<file path="config.mk">
export PLATFORM = ihp-sg13g2
export DESIGN_NAME = player_projectile
export DESIGN_NICKNAME = d
export VERILOG_FILES = /design/src/rtl/player_projectile.sv
export SDC_FILE = /design/constraint.sdc
export NUM_CORES = 1
export LEC_CHECK = 0
export ABC_CLOCK_PERIOD_IN_PS = 1500
export BUFFER_PORTS_ARGS = -buffer_cell sg13g2_buf_4
export CAP_MARGIN = 20
export CORE_UTILIZATION = 54
export CTS_CLUSTER_DIAMETER = 100
export DETAILED_ROUTE_END_ITERATION = 16
export PLACE_DENSITY_LB_ADDON = 0.1
export SLEW_MARGIN = 20
export SYNTH_ARGS = -nofsm -noshare
export SYNTH_HDL_FRONTEND = slang
export SYNTH_SLANG_ARGS = --single-unit
</file>
<file path="constraint.sdc">
create_clock -name dclk_i -period 1.5 [get_ports dclk_i]
set_clock_uncertainty 0.15 [all_clocks]
set_input_delay 0.075 -clock dclk_i [delete_from_list [all_inputs] [get_ports dclk_i]]
set_output_delay 0.075 -clock dclk_i [all_outputs]
set_load 0.03 [all_outputs]
</file>
<file path="src/rtl/player_projectile.sv">
// Player shot generator: one projectile spawned at ship x, climbs per move tick, retires on hit or top.
// Optional PLAYER_PROJECTILE_AUTOFIRE_EN: spawn on fire level instead of rising edge.
module player_projectile #(
  parameter logic [9:0] SPAWN_Y        = 10'd440,
  parameter logic [9:0] TOP_Y          = 10'd0,
  parameter logic [9:0] SPEED          = 10'd4,
  parameter int         COOLDOWN_TICKS = 8
) (
  input  logic       dclk_i,
  input  logic       clr_i,
  input  logic       move_tick_i,
  input  logic       play_i,
  input  logic       fire_i,
  input  logic [9:0] ship_x_i,
  input  logic       hit_i,
  output logic [9:0] projectiles_x_o,
  output logic [9:0] projectiles_y_o,
  output logic       active_o,
  output logic [7:0] shots_fired_o,
  output logic [7:0] hits_o
);

  localparam logic [9:0] RETIRE_Y = TOP_Y + SPEED;
  localparam int CNT_W = $clog2(COOLDOWN_TICKS + 1);
  localparam logic [CNT_W-1:0] CNT_LOAD = CNT_W'(COOLDOWN_TICKS);

  typedef enum logic [1:0] {
    IDLE     = 2'd0,
    FLIGHT   = 2'd1,
    COOLDOWN = 2'd2
  } state_t;

  state_t           state_q, state_d;
  logic             fire_q, fire_d;
  logic [9:0]       x_q, x_d;
  logic [9:0]       y_q, y_d;
  logic             active_q, active_d;
  logic [7:0]       shots_q, shots_d;
  logic [7:0]       hits_q, hits_d;
  logic [CNT_W-1:0] cnt_q, cnt_d;
  logic             press;

`ifdef PLAYER_PROJECTILE_AUTOFIRE_EN
  assign press = fire_i;
`else
  assign press = fire_i & ~fire_q;
`endif

  always_comb begin
    state_d  = state_q;
    fire_d   = fire_i;
    x_d      = x_q;
    y_d      = y_q;
    active_d = active_q;
    shots_d  = shots_q;
    hits_d   = hits_q;
    cnt_d    = cnt_q;
    if (!play_i) begin
      state_d  = IDLE;
      x_d      = '0;
      y_d      = '0;
      active_d = 1'b0;
      shots_d  = '0;
      hits_d   = '0;
      cnt_d    = '0;
    end else begin
      case (state_q)
        IDLE: begin
          if (press) begin
            state_d  = FLIGHT;
            x_d      = ship_x_i;
            y_d      = SPAWN_Y;
            active_d = 1'b1;
            if (shots_q != 8'hFF) shots_d = shots_q + 8'd1;
          end
        end
        FLIGHT: begin
          // A hit wins over a coincident top retirement so it is always counted.
          if (hit_i || (move_tick_i && (y_q <= RETIRE_Y))) begin
            state_d  = COOLDOWN;
            x_d      = '0;
            y_d      = '0;
            active_d = 1'b0;
            cnt_d    = CNT_LOAD;
            if (hit_i && (hits_q != 8'hFF)) hits_d = hits_q + 8'd1;
          end else if (move_tick_i) begin
            y_d = y_q - SPEED;
          end
        end
        COOLDOWN: begin
          if (move_tick_i) begin
            if (cnt_q <= CNT_W'(1)) begin
              state_d = IDLE;
              cnt_d   = '0;
            end else begin
              cnt_d = cnt_q - CNT_W'(1);
            end
          end
        end
        default: state_d = IDLE;
      endcase
    end
  end

  always_ff @(posedge dclk_i) begin
    if (clr_i) begin
      state_q  <= IDLE;
      fire_q   <= 1'b0;
      x_q      <= '0;
      y_q      <= '0;
      active_q <= 1'b0;
      shots_q  <= '0;
      hits_q   <= '0;
      cnt_q    <= '0;
    end else begin
      state_q  <= state_d;
      fire_q   <= fire_d;
      x_q      <= x_d;
      y_q      <= y_d;
      active_q <= active_d;
      shots_q  <= shots_d;
      hits_q   <= hits_d;
      cnt_q    <= cnt_d;
    end
  end

  assign projectiles_x_o = x_q;
  assign projectiles_y_o = y_q;
  assign active_o        = active_q;
  assign shots_fired_o   = shots_q;
  assign hits_o          = hits_q;

endmodule

</file>
==> summary.txt, run 1 <==
Cells after synthesis -> 231
Distinct cells, synth -> 32
Final Hold Fails -> 0
Vias/cell -> 5.39
GR Overflow Total -> 0
Routed WL per cell -> 20.4 um
Drt pass-1 iters -> 4
IR Drop Worst-Case VDD -> 6820 uV
Post-synthesis register bit count -> 42
Worst-path clk slew -> 0.05 ns
Power Density -> 420 nW/um^2
Fraction of layout cells with a size suffix above 1 -> 18.0%
Worst r2r dst -> projectiles_y_o[4]$_SDFFE_PP0P_
Max-cap violations -> 0
Hold Startpoint -> hit_i
GRT Util Overall -> 7.33%
Vias in the first global route -> 1978
Well tap count -> 0
Rel. slew slack -> 90.3%
Finish-stage setup viols -> 0
Hold path cells -> 4
Routed Antenna Nets -> 0
Root Driver -> buf_4
CP max FO -> 5
Pre-CTS setup slack -> 0.0219 ns
Post-Syn Area -> 3940 um^2
CTS max path bufs -> 2
Tmin final -> 1.40 ns
CTS buffer count -> 9
FF-to-FF Start -> projectiles_y_o[6]$_SDFFE_PP0P_
GR Util Metal4 -> 0.0990%
Worst Setup Path Type -> reg -> reg
Largest net degree at the start of global routing -> 9
Metal2 Usage GRT -> 19.9%
Synth Flop Type -> dfrbpq_1
Yosys Warn Count -> 1
Core Util, Final -> 76.6%
HPWL Detailed -> 5620 um
Reg-to-reg slack, setup -> 0.1 ns
CTS tree -> built
Die width -> 120 um
First-pass GRT wire length -> 12000 um
WHS Endpoint -> projectiles_y_o[8]$_SDFFE_PP0P_
Most used routing layer -> Metal2
Most frequent cell after synthesis -> dfrbpq_1
Metal3 GRT Util -> 10.5%
Die Ht -> 120 um
R2R depth -> 7
Hold Path Class -> in -> reg
Crit path max-delay cell type -> or4_1
Final worst slack -> 0.0994 ns
Num ports -> 53
Core ar. -> 7070 um^2
Setup crit end kind -> register
Slowest stage delay, CP -> 0.22 ns
Placer Congestion -> 0.483
CP startpoint kind -> register
Clk sinks -> 42
Slew Limit Fails -> 0
Seq/Total Area, Yosys -> 52.2%
Setup TNS -> 0 ns
Area growth from synthesis to layout -> 37.3%
Post-synth top area cell -> dfrbpq_1
Synth cell count leaders -> dfrbpq_1 (42), nor2_1 (18), a21oi_1 (17)
Site Rows -> 22
Top-area cell type share of the netlist area -> 52.2%
P_leak -> 140 nW
CP cell instances -> or4_1 > buf_1 > nor4_2 > buf_2 > nor3_1 > o21ai_1 > a21oi_1
Port Buf Inserts -> 50
Max Fclk -> 714 MHz
Critical Path Source -> projectiles_y_o[6]$_SDFFE_PP0P_
CTS H-tree depth -> 3
Fin nets -> 374
# diodes -> 0
Multi-input logic area -> 1730 um^2
Routed WL -> 7380 um
Worst-Margin Slew -> 0.244 ns
Drt drc -> 0
Avg Cell Area, Syn -> 17.1 um^2
Worst skew pair latency -> 0.22 ns
Number of max-fanout violations in the final report -> 0
Die area -> 14500 um^2
RSZ-0062 raised after global routing -> no
Initial DRC Count -> 85
Top cells by area, synth -> dfrbpq_1 (52%), a21oi_1 (3.9%), a21o_1 (3.9%), and2_1 (3.7%), nor3_1 (3.7%)
Outcome -> finished clean
Vias -> 1951
Req. time, crit path -> 1.45 ns
Final period util -> 93.4%
Register area -> 2060 um^2
Filler cells -> 312
Crit path arrival time -> 1.35 ns
Antenna violations before repair -> 0
Initial Utilization -> 55.8%
state kept, by name, indices dropped and copies added, names as in the netlist:
register	count
shots_fired_o	8
state_q	2
cnt_q	4
projectiles_x_o	10
active_o	1
fire_q	1
projectiles_y_o	8
hits_o	8
where the power goes:
| part | switching (mW) | internal [mW] |
|---|---|---|
| Combinational | 0.123 | 0.110 |
| Clock | 0.254 | 0.232 |
| Sequential | 0.0144 | 1.54 |
cell families after synthesis:
| logic type | Yosys count | synth area share [%] |
|---|---|---|
| xor+xnor | 7 | 2.58 |
| simple gates | 117 | 28.9 |
| flops | 42 | 52.2 |
| buf+inv | 15 | 3.54 |
| other cells | 2 | 0.368 |
| compound gates | 48 | 12.4 |
how the worst max path moves through the flow:
stage | slack (ns) | cells past startpoint | endpoint
2_1_floorplan | 0.10 | 6 | active_o$_SDFFE_PP0P_
3_3_place_gp | 0.07 | 6 | cnt_q[0]$_SDFFE_PP0P_
3_5_place_dp | 0.02 | 6 | cnt_q[0]$_SDFFE_PP0P_
4_1_cts | 0.01 | 6 | cnt_q[2]$_SDFFE_PP0P_
5_1_grt | 0.004 | 7 | projectiles_y_o[3]$_SDFFE_PP0P_
6_report | 0.1 | 7 | projectiles_y_o[4]$_SDFFE_PP0P_
cell usage in the layout, fill, tap and decap left out, types with 5 or more instances in the layout:
master and n:
nand2_1 8, nand2b_1 7, nor4_1 6, inv_1 11, a21oi_1 17, nor2_1 18
nor3_1 16, buf_1 17, nand3_1 7, nand4_1 5, buf_4 59, nor2b_1 7
xor2_1 5, o21ai_1 15, dlygate4sd3_1 15, and3_1 6, tiehi 42, dfrbpq_1 41
and2_1 16, a21o_1 12
cell type report:
class | instances | area share (%)
clock inverters | 6 | 0.603
inverters | 5 | 0.503
repair buffers | 84 | 20.5
multi-input cells | 172 | 32.0
tie cells | 44 | 5.90
clock buffers | 9 | 2.41
flip-flops and latches | 42 | 38.0
worst max-delay path: cells and delay by family (launching register included):
family,cells,cell delay (ns)
compound gates,2,0.18
buf+inv,2,0.28
flops,1,0.21
simple gates,3,0.47
through the flow:
stage | hold WS, ns | area, um^2 | power, mW | std cells
CTS | 0.0133 | 5390 | 2.28 | 359
floorplan | -0.0222 | 4250 | 1.70 | 273
global placement | 0.0574 | 4980 | 1.77 | 329
global route | 0.0273 | 5410 | 2.35 | 362
detailed placement | 0.0576 | 4980 | 1.77 | 329
finish | 0.0237 | 5410 | 2.28 | 362
metal layers:
metal,vias to the layer above,share of wire (%),wire (um)
Metal1,1069,-,-
Metal2,864,58,4310
Metal3,18,40,2960
Metal4,0,1.4,105
Metal5,-,0,0
what timing repair did:
action / 4_1_cts / 5_1_grt
setup endpoints to repair: 0 / 13
gates resized for setup: 0 / 1
hold endpoints to repair: 17 / 0
hold buffers: 15 / 0
setup buffers: 0 / 3
No activity file was read; power rests on OpenSTA's default activity.
==> inputs of run 2 (changes only) <==
--- a/config.mk
+++ b/config.mk
@@ -9,3 +9,4 @@
 export BUFFER_PORTS_ARGS = -buffer_cell sg13g2_buf_4
-export CAP_MARGIN = 20
+export CAP_MARGIN = 30
+export CORE_ASPECT_RATIO = 1.25
 export CORE_UTILIZATION = 54
==> constraint.sdc (replaced) <==
create_clock -name dclk_i -period 1.5 [get_ports dclk_i]
set_clock_uncertainty 0.15 [all_clocks]
set_input_delay 0.3 -clock dclk_i [delete_from_list [all_inputs] [get_ports dclk_i]]
set_output_delay 0.3 -clock dclk_i [all_outputs]
set_load 0.03 [all_outputs]
==> run 2 against run 1 <==
- combinational power down 12%
- register-to-register slack about the same
- die area up 0.26%
- total power down 1.1%
- sequential share of layout area up 1.9 points
- global-route usage down 0.17 points
- first-iteration DRC count up 27%
- maximum frequency down 0.99%
- wire length down 2.2%
- design area down 4.8%
- worst setup slack worse by 0.014 ns
- core utilization down 1.7 points
- largest cell class unchanged
==> summary.txt, run 2 (synthesis gave the netlist of run 1 again) <==
Outcome -> finished clean
WP buf/inv -> 1
Worst-path clk slew -> 0.04 ns
CTS buffer count -> 9
CTS tree -> built
Final worst slack -> 0.0853 ns
Vias in the first global route -> 1882
Worst-Margin Slew -> 0.263 ns
Post-CTS Setup Bufs -> 0
Slew Limit Fails -> 0
Port Buf Inserts -> 50
Metal2 Wirelength -> 4090 um
Fin nets -> 357
Finished Cell Area -> 5150 um^2
IR Drop Worst-Case VDD -> 4320 uV
CP cell instances -> or4_1 > or4_1 > a21o_1 > and2_2 > buf_2 > a21o_1
Finish-stage setup viols -> 0
Die Ht -> 131 um
Cells after DPL -> 330
Req. time, crit path -> 1.47 ns
Filler cells -> 331
Initial DRC Count -> 108
Area growth from synthesis to layout -> 30.6%
Die area -> 14500 um^2
Metal4 wire length -> 179 um
Final Power -> 2.25 mW
Core ar. -> 6880 um^2
Layout Cells excl Fill -> 345
Num ports -> 53
CP delay by family, top -> simple AND/OR/NAND/NOR gates
HPWL Detailed -> 5690 um
# diodes -> 0
CP startpoint kind -> register
Pre-CTS setup slack -> 0.0700 ns
Tmin final -> 1.41 ns
Cts hold-fix bufs -> 0
Vias -> 1937
DR WL Metal3 -> 2950 um
Routed Antenna Nets -> 0
Most common cell after layout, fill and taps aside -> buf_4
Drt drc -> 0
Crit path arrival time -> 1.38 ns
Final period util -> 94.3%
RSZ-0062 raised after global routing -> no
Fraction of layout cells with a size suffix above 1 -> 18.6%
Hold WS -> 0.0618 ns
Max-cap violations -> 0
Slowest stage delay, CP -> 0.26 ns
Power Density -> 437 nW/um^2
Max reg flops -> 10
CTS max path bufs -> 2
Initial Utilization -> 57.3%
Clk sinks -> 42
First-pass GRT wire length -> 11600 um
Well tap count -> 0
Setup TNS -> 0 ns
Post-cts sizing count -> 0
Final Hold Fails -> 0
GRT Util Overall -> 7.16%
Root Driver -> buf_4
Hold Path Class -> in -> reg
Setup crit end kind -> register
Placed cell area -> 4990 um^2
Rel. slew slack -> 89.5%
Most frequent cells in the layout -> buf_4 (59), dfrbpq_1 (42), tiehi (42)
Worst Setup Path Type -> reg -> reg
Placer Congestion -> 0.483
Max Fclk -> 707 MHz
Routed WL -> 7220 um
Routed WL per cell -> 20.9 um
Largest net degree at the start of global routing -> 9
Number of max-fanout violations in the final report -> 0
Core Util, Final -> 74.9%
Site Rows -> 24
Crit path max-delay cell type -> or4_1
Vias/cell -> 5.61
P_leak -> 136 nW
GR Overflow Total -> 0
Die width -> 111 um
Worst skew pair latency -> 0.23 ns
Drt pass-1 iters -> 4
CP max FO -> 7
Antenna violations before repair -> 0
CTS H-tree depth -> 3
## run 2: cell count changes in the layout (fill, tap and decap cells not counted), sizes merged
cell         before  now
buf              78   76
dlygate4sd3      15    0
## run 2: final timing paths
kind / start / endpoint / slack (ns) / cells after the start
worst max-delay path: projectiles_y_o[5]$_SDFFE_PP0P_ / active_o$_SDFFE_PP0P_ / 0.09 / 6
worst min-delay path: clr_i / fire_q$_SDFF_PP0_ / 0.06 / 2
worst max register to register: projectiles_y_o[5]$_SDFFE_PP0P_ / active_o$_SDFFE_PP0P_ / 0.09 / 6
worst min register to register: projectiles_x_o[2]$_SDFFE_PP0P_ / projectiles_x_o[2]$_SDFFE_PP0P_ / 0.16 / 1
## run 2: final cells by class
class / instances / area [um^2] / area share [%]
Clock inverter: 6 / 32.7 / 0.634
Sequential cell: 42 / 2060 / 39.9
Clock buffer: 9 / 131 / 2.54
Timing Repair Buffer: 67 / 853 / 16.6
Inverter: 5 / 27.2 / 0.528
Tie cell: 44 / 319 / 6.20
Multi-Input combinational cell: 172 / 1730 / 33.6
## run 2: metal layers
metal / vias up / part of all wire (%) / global-route usage, %
Metal2: 854 / 57 / 19.6
Metal5: - / 0 / 0
Metal1: 1040 / - / -
Metal3: 43 / 41 / 10.2
Metal4: 0 / 2.5 / 0
## run 2: power by group
group          internal (mW)  switching [mW]
logic                 0.0874           0.118
clock network          0.232           0.258
registers               1.54          0.0139
## run 2: worst register-to-register path, stage by stage, from the launching register on
cell and delay [ns]:
dfrbpq_1 0.18, or4_1 0.26, or4_1 0.20, a21o_1 0.14, and2_2 0.14, buf_2 0.12
a21o_1 0.12
==> inputs of run 3 (changes only) <==
Settings changed: ABC_AREA set to 1, CORE_UTILIZATION 54 to 55.
==> run 3 against run 2 <==
- register-to-register slack improved by 0.08 ns
- combinational power is 3% higher
- worst setup slack gained 0.077 ns
- die area shrank 0.62%
- critical path type unchanged
- highest routed layer unchanged
- sequential cell count is the same
- design area grew 1.4%
- via count up 2.9%
- synthesized cell count up 14%
==> summary.txt, run 3 <==
CP most frequent cell -> nand2_1
Antenna violations before repair -> 0
Finish-stage setup viols -> 0
Top-area cell type share of the netlist area -> 51.7%
GR Overflow Total -> 0
First-pass GRT wire length -> 11700 um
Register area -> 2060 um^2
Drt pass-1 iters -> 4
Initial DRC Count -> 135
# diodes -> 0
CP cell instances -> nor2_2 > nand2_1 > nor2b_1 > nand2_1 > nand2_1 > nand2_2 > buf_2 > a22oi_1 > nor2_1
Worst-path clk slew -> 0.04 ns
IR Drop Worst-Case VDD -> 4160 uV
Synth cell count leaders -> nand2_1 (45), dfrbpq_1 (42), a21oi_1 (31)
Post-synth top area cell -> dfrbpq_1
Drt drc -> 0
Post-synthesis compound-gate area fraction -> 11.2%
CTS tree -> built
CTS max path bufs -> 2
Slew Limit Fails -> 0
Port Buf Inserts -> 50
CTS H-tree depth -> 3
Hold WS -> 0.0568 ns
CP startpoint kind -> register
Post-Syn Area -> 3980 um^2
Routed WL -> 7290 um
Number of max-fanout violations in the final report -> 0
Area growth from synthesis to layout -> 31.2%
Most common cell after layout, fill and taps aside -> buf_4
Pre-CTS setup slack -> 0.0303 ns
Root Driver -> buf_4
Post-synthesis mux area share -> 0%
Vias/cell -> 5.24
Distinct cells, synth -> 25
Final worst slack -> 0.163 ns
Max-cap violations -> 0
Top cells by area, synth -> dfrbpq_1 (52%), nand2_1 (8.2%), a21oi_1 (7.1%), nand3_1 (5.7%), nor2_1 (5.1%)
CP delay by family, top -> simple AND/OR/NAND/NOR gates
Avg Cell Area, Syn -> 15.1 um^2
Fin nets -> 392
Routed Antenna Nets -> 0
Vias -> 1993
Synth Flop Type -> dfrbpq_1
WP buf/inv -> 1
HPWL Detailed -> 5860 um
Vias in the first global route -> 1914
Initial Utilization -> 58.2%
Routed WL per cell -> 19.2 um
Main combinational cell family by area after synthesis -> simple AND/OR/NAND/NOR gates
Worst-Margin Slew -> 0.224 ns
Setup TNS -> 0 ns
Max Fclk -> 748 MHz
Final Power -> 2.25 mW
Most frequent cells in the layout -> buf_4 (59), nand2_1 (45), dfrbpq_1 (42), tiehi (42), a21oi_1 (31)
Site Rows -> 24
CP max FO -> 7
Finished Cell Area -> 5220 um^2
Core ar. -> 6840 um^2
Placer Congestion -> 0.520
Setup crit end kind -> register
Worst skew pair latency -> 0.22 ns
Worst Setup Path Type -> reg -> reg
Post-synthesis simple-gate area fraction -> 28.0%
Cells after DPL -> 365
Post-synthesis register bit count -> 42
Die width -> 111 um
Final period util -> 89.1%
Power Density -> 432 nW/um^2
Multi-input logic area -> 1690 um^2
Seq/Total Area, Yosys -> 51.7%
Most frequent cell after synthesis -> nand2_1
Max reg flops -> 10
Outcome -> finished clean
Final Hold Fails -> 0
Xor-xnor portion of the synthesized cell area -> 3.28%
Fraction of layout cells with a size suffix above 1 -> 20.8%
Clk sinks -> 42
Req. time, crit path -> 1.46 ns
Cells after synthesis -> 264
Well tap count -> 0
GRT Util Overall -> 7.26%
Crit path arrival time -> 1.29 ns
Layout Cells excl Fill -> 380
P_leak -> 128 nW
Largest net degree at the start of global routing -> 9
Hold Path Class -> in -> reg
RSZ-0062 raised after global routing -> no
Die area -> 14500 um^2
Filler cells -> 319
Die Ht -> 130 um
Tmin final -> 1.34 ns
Rel. slew slack -> 91.1%
Placed cell area -> 5060 um^2
Num ports -> 53
Core Util, Final -> 76.4%
Crit path max-delay cell type -> dfrbpq_1
Cts hold-fix bufs -> 0
CTS buffer count -> 9
Slowest stage delay, CP -> 0.22 ns
Yosys Warn Count -> 1
## run 3: cell count changes in the layout (fill, tap and decap cells not counted), sizes merged, moves of 7 or more
cell	change
nor2	+15
o21ai	-9
nor3	-7
and2	-17
a22oi	+7
inv	+19
a21o	-12
nand2	+43
nand3	+18
a21oi	+14
## run 3: worst paths after layout
path / slack, ns / cells after the start / endpoint / startpoint
hold / removal: 0.06 / 2 / fire_q$_SDFF_PP0_ / clr_i
setup reg to reg: 0.16 / 9 / projectiles_x_o[4]$_SDFFE_PP0P_ / projectiles_y_o[4]$_SDFFE_PP0P_
hold reg to reg: 0.16 / 2 / cnt_q[3]$_SDFFE_PP0P_ / cnt_q[3]$_SDFFE_PP0P_
setup / recovery: 0.16 / 9 / projectiles_x_o[4]$_SDFFE_PP0P_ / projectiles_y_o[4]$_SDFFE_PP0P_
## run 3: layout make-up
cell class | count | area share, %
Clock buffer | 9 | 2.50
Clock inverter | 6 | 0.625
Tie cell | 44 | 6.12
Multi-Input combinational cell | 188 | 32.3
Inverter | 24 | 2.71
Sequential cell | 42 | 39.4
Timing Repair Buffer | 67 | 16.3
## run 3: report_power, final
part	total, mW	internal (mW)	switching (mW)
Combinational	0.212	0.0844	0.127
Sequential	1.56	1.54	0.0166
Clock	0.482	0.232	0.250
## run 3: timing repair
item                                    in CTS  in global routing
setup buffers                                0                  0
resized for setup                            0                  1
endpoints found under the setup margin       0                  4
## run 3: kinds of logic after synthesis
| family | after synthesis |
|---|---|
| buffers and inverters | 32 |
| other | 2 |
| AO/OA/AOI/OAI | 47 |
| XOR/XNOR | 9 |
| flip-flops | 42 |
| AND/OR/NAND/NOR | 132 |
## run 3: routing by layer
metal,vias up,global-route usage [%],wire length (um)
Metal5,-,0,0
Metal4,0,0.162,281
Metal3,41,10.4,3020
Metal2,864,19.6,3980
Metal1,1088,-,-
## run 3: worst reg2reg max path: stages (launching register included)
cell and delay (ns):
dfrbpq_1 0.22, nor2_2 0.13, nand2_1 0.08, nor2b_1 0.07, nand2_1 0.05, nand2_1 0.10
nand2_2 0.13, buf_2 0.14, a22oi_1 0.09, nor2_1 0.05
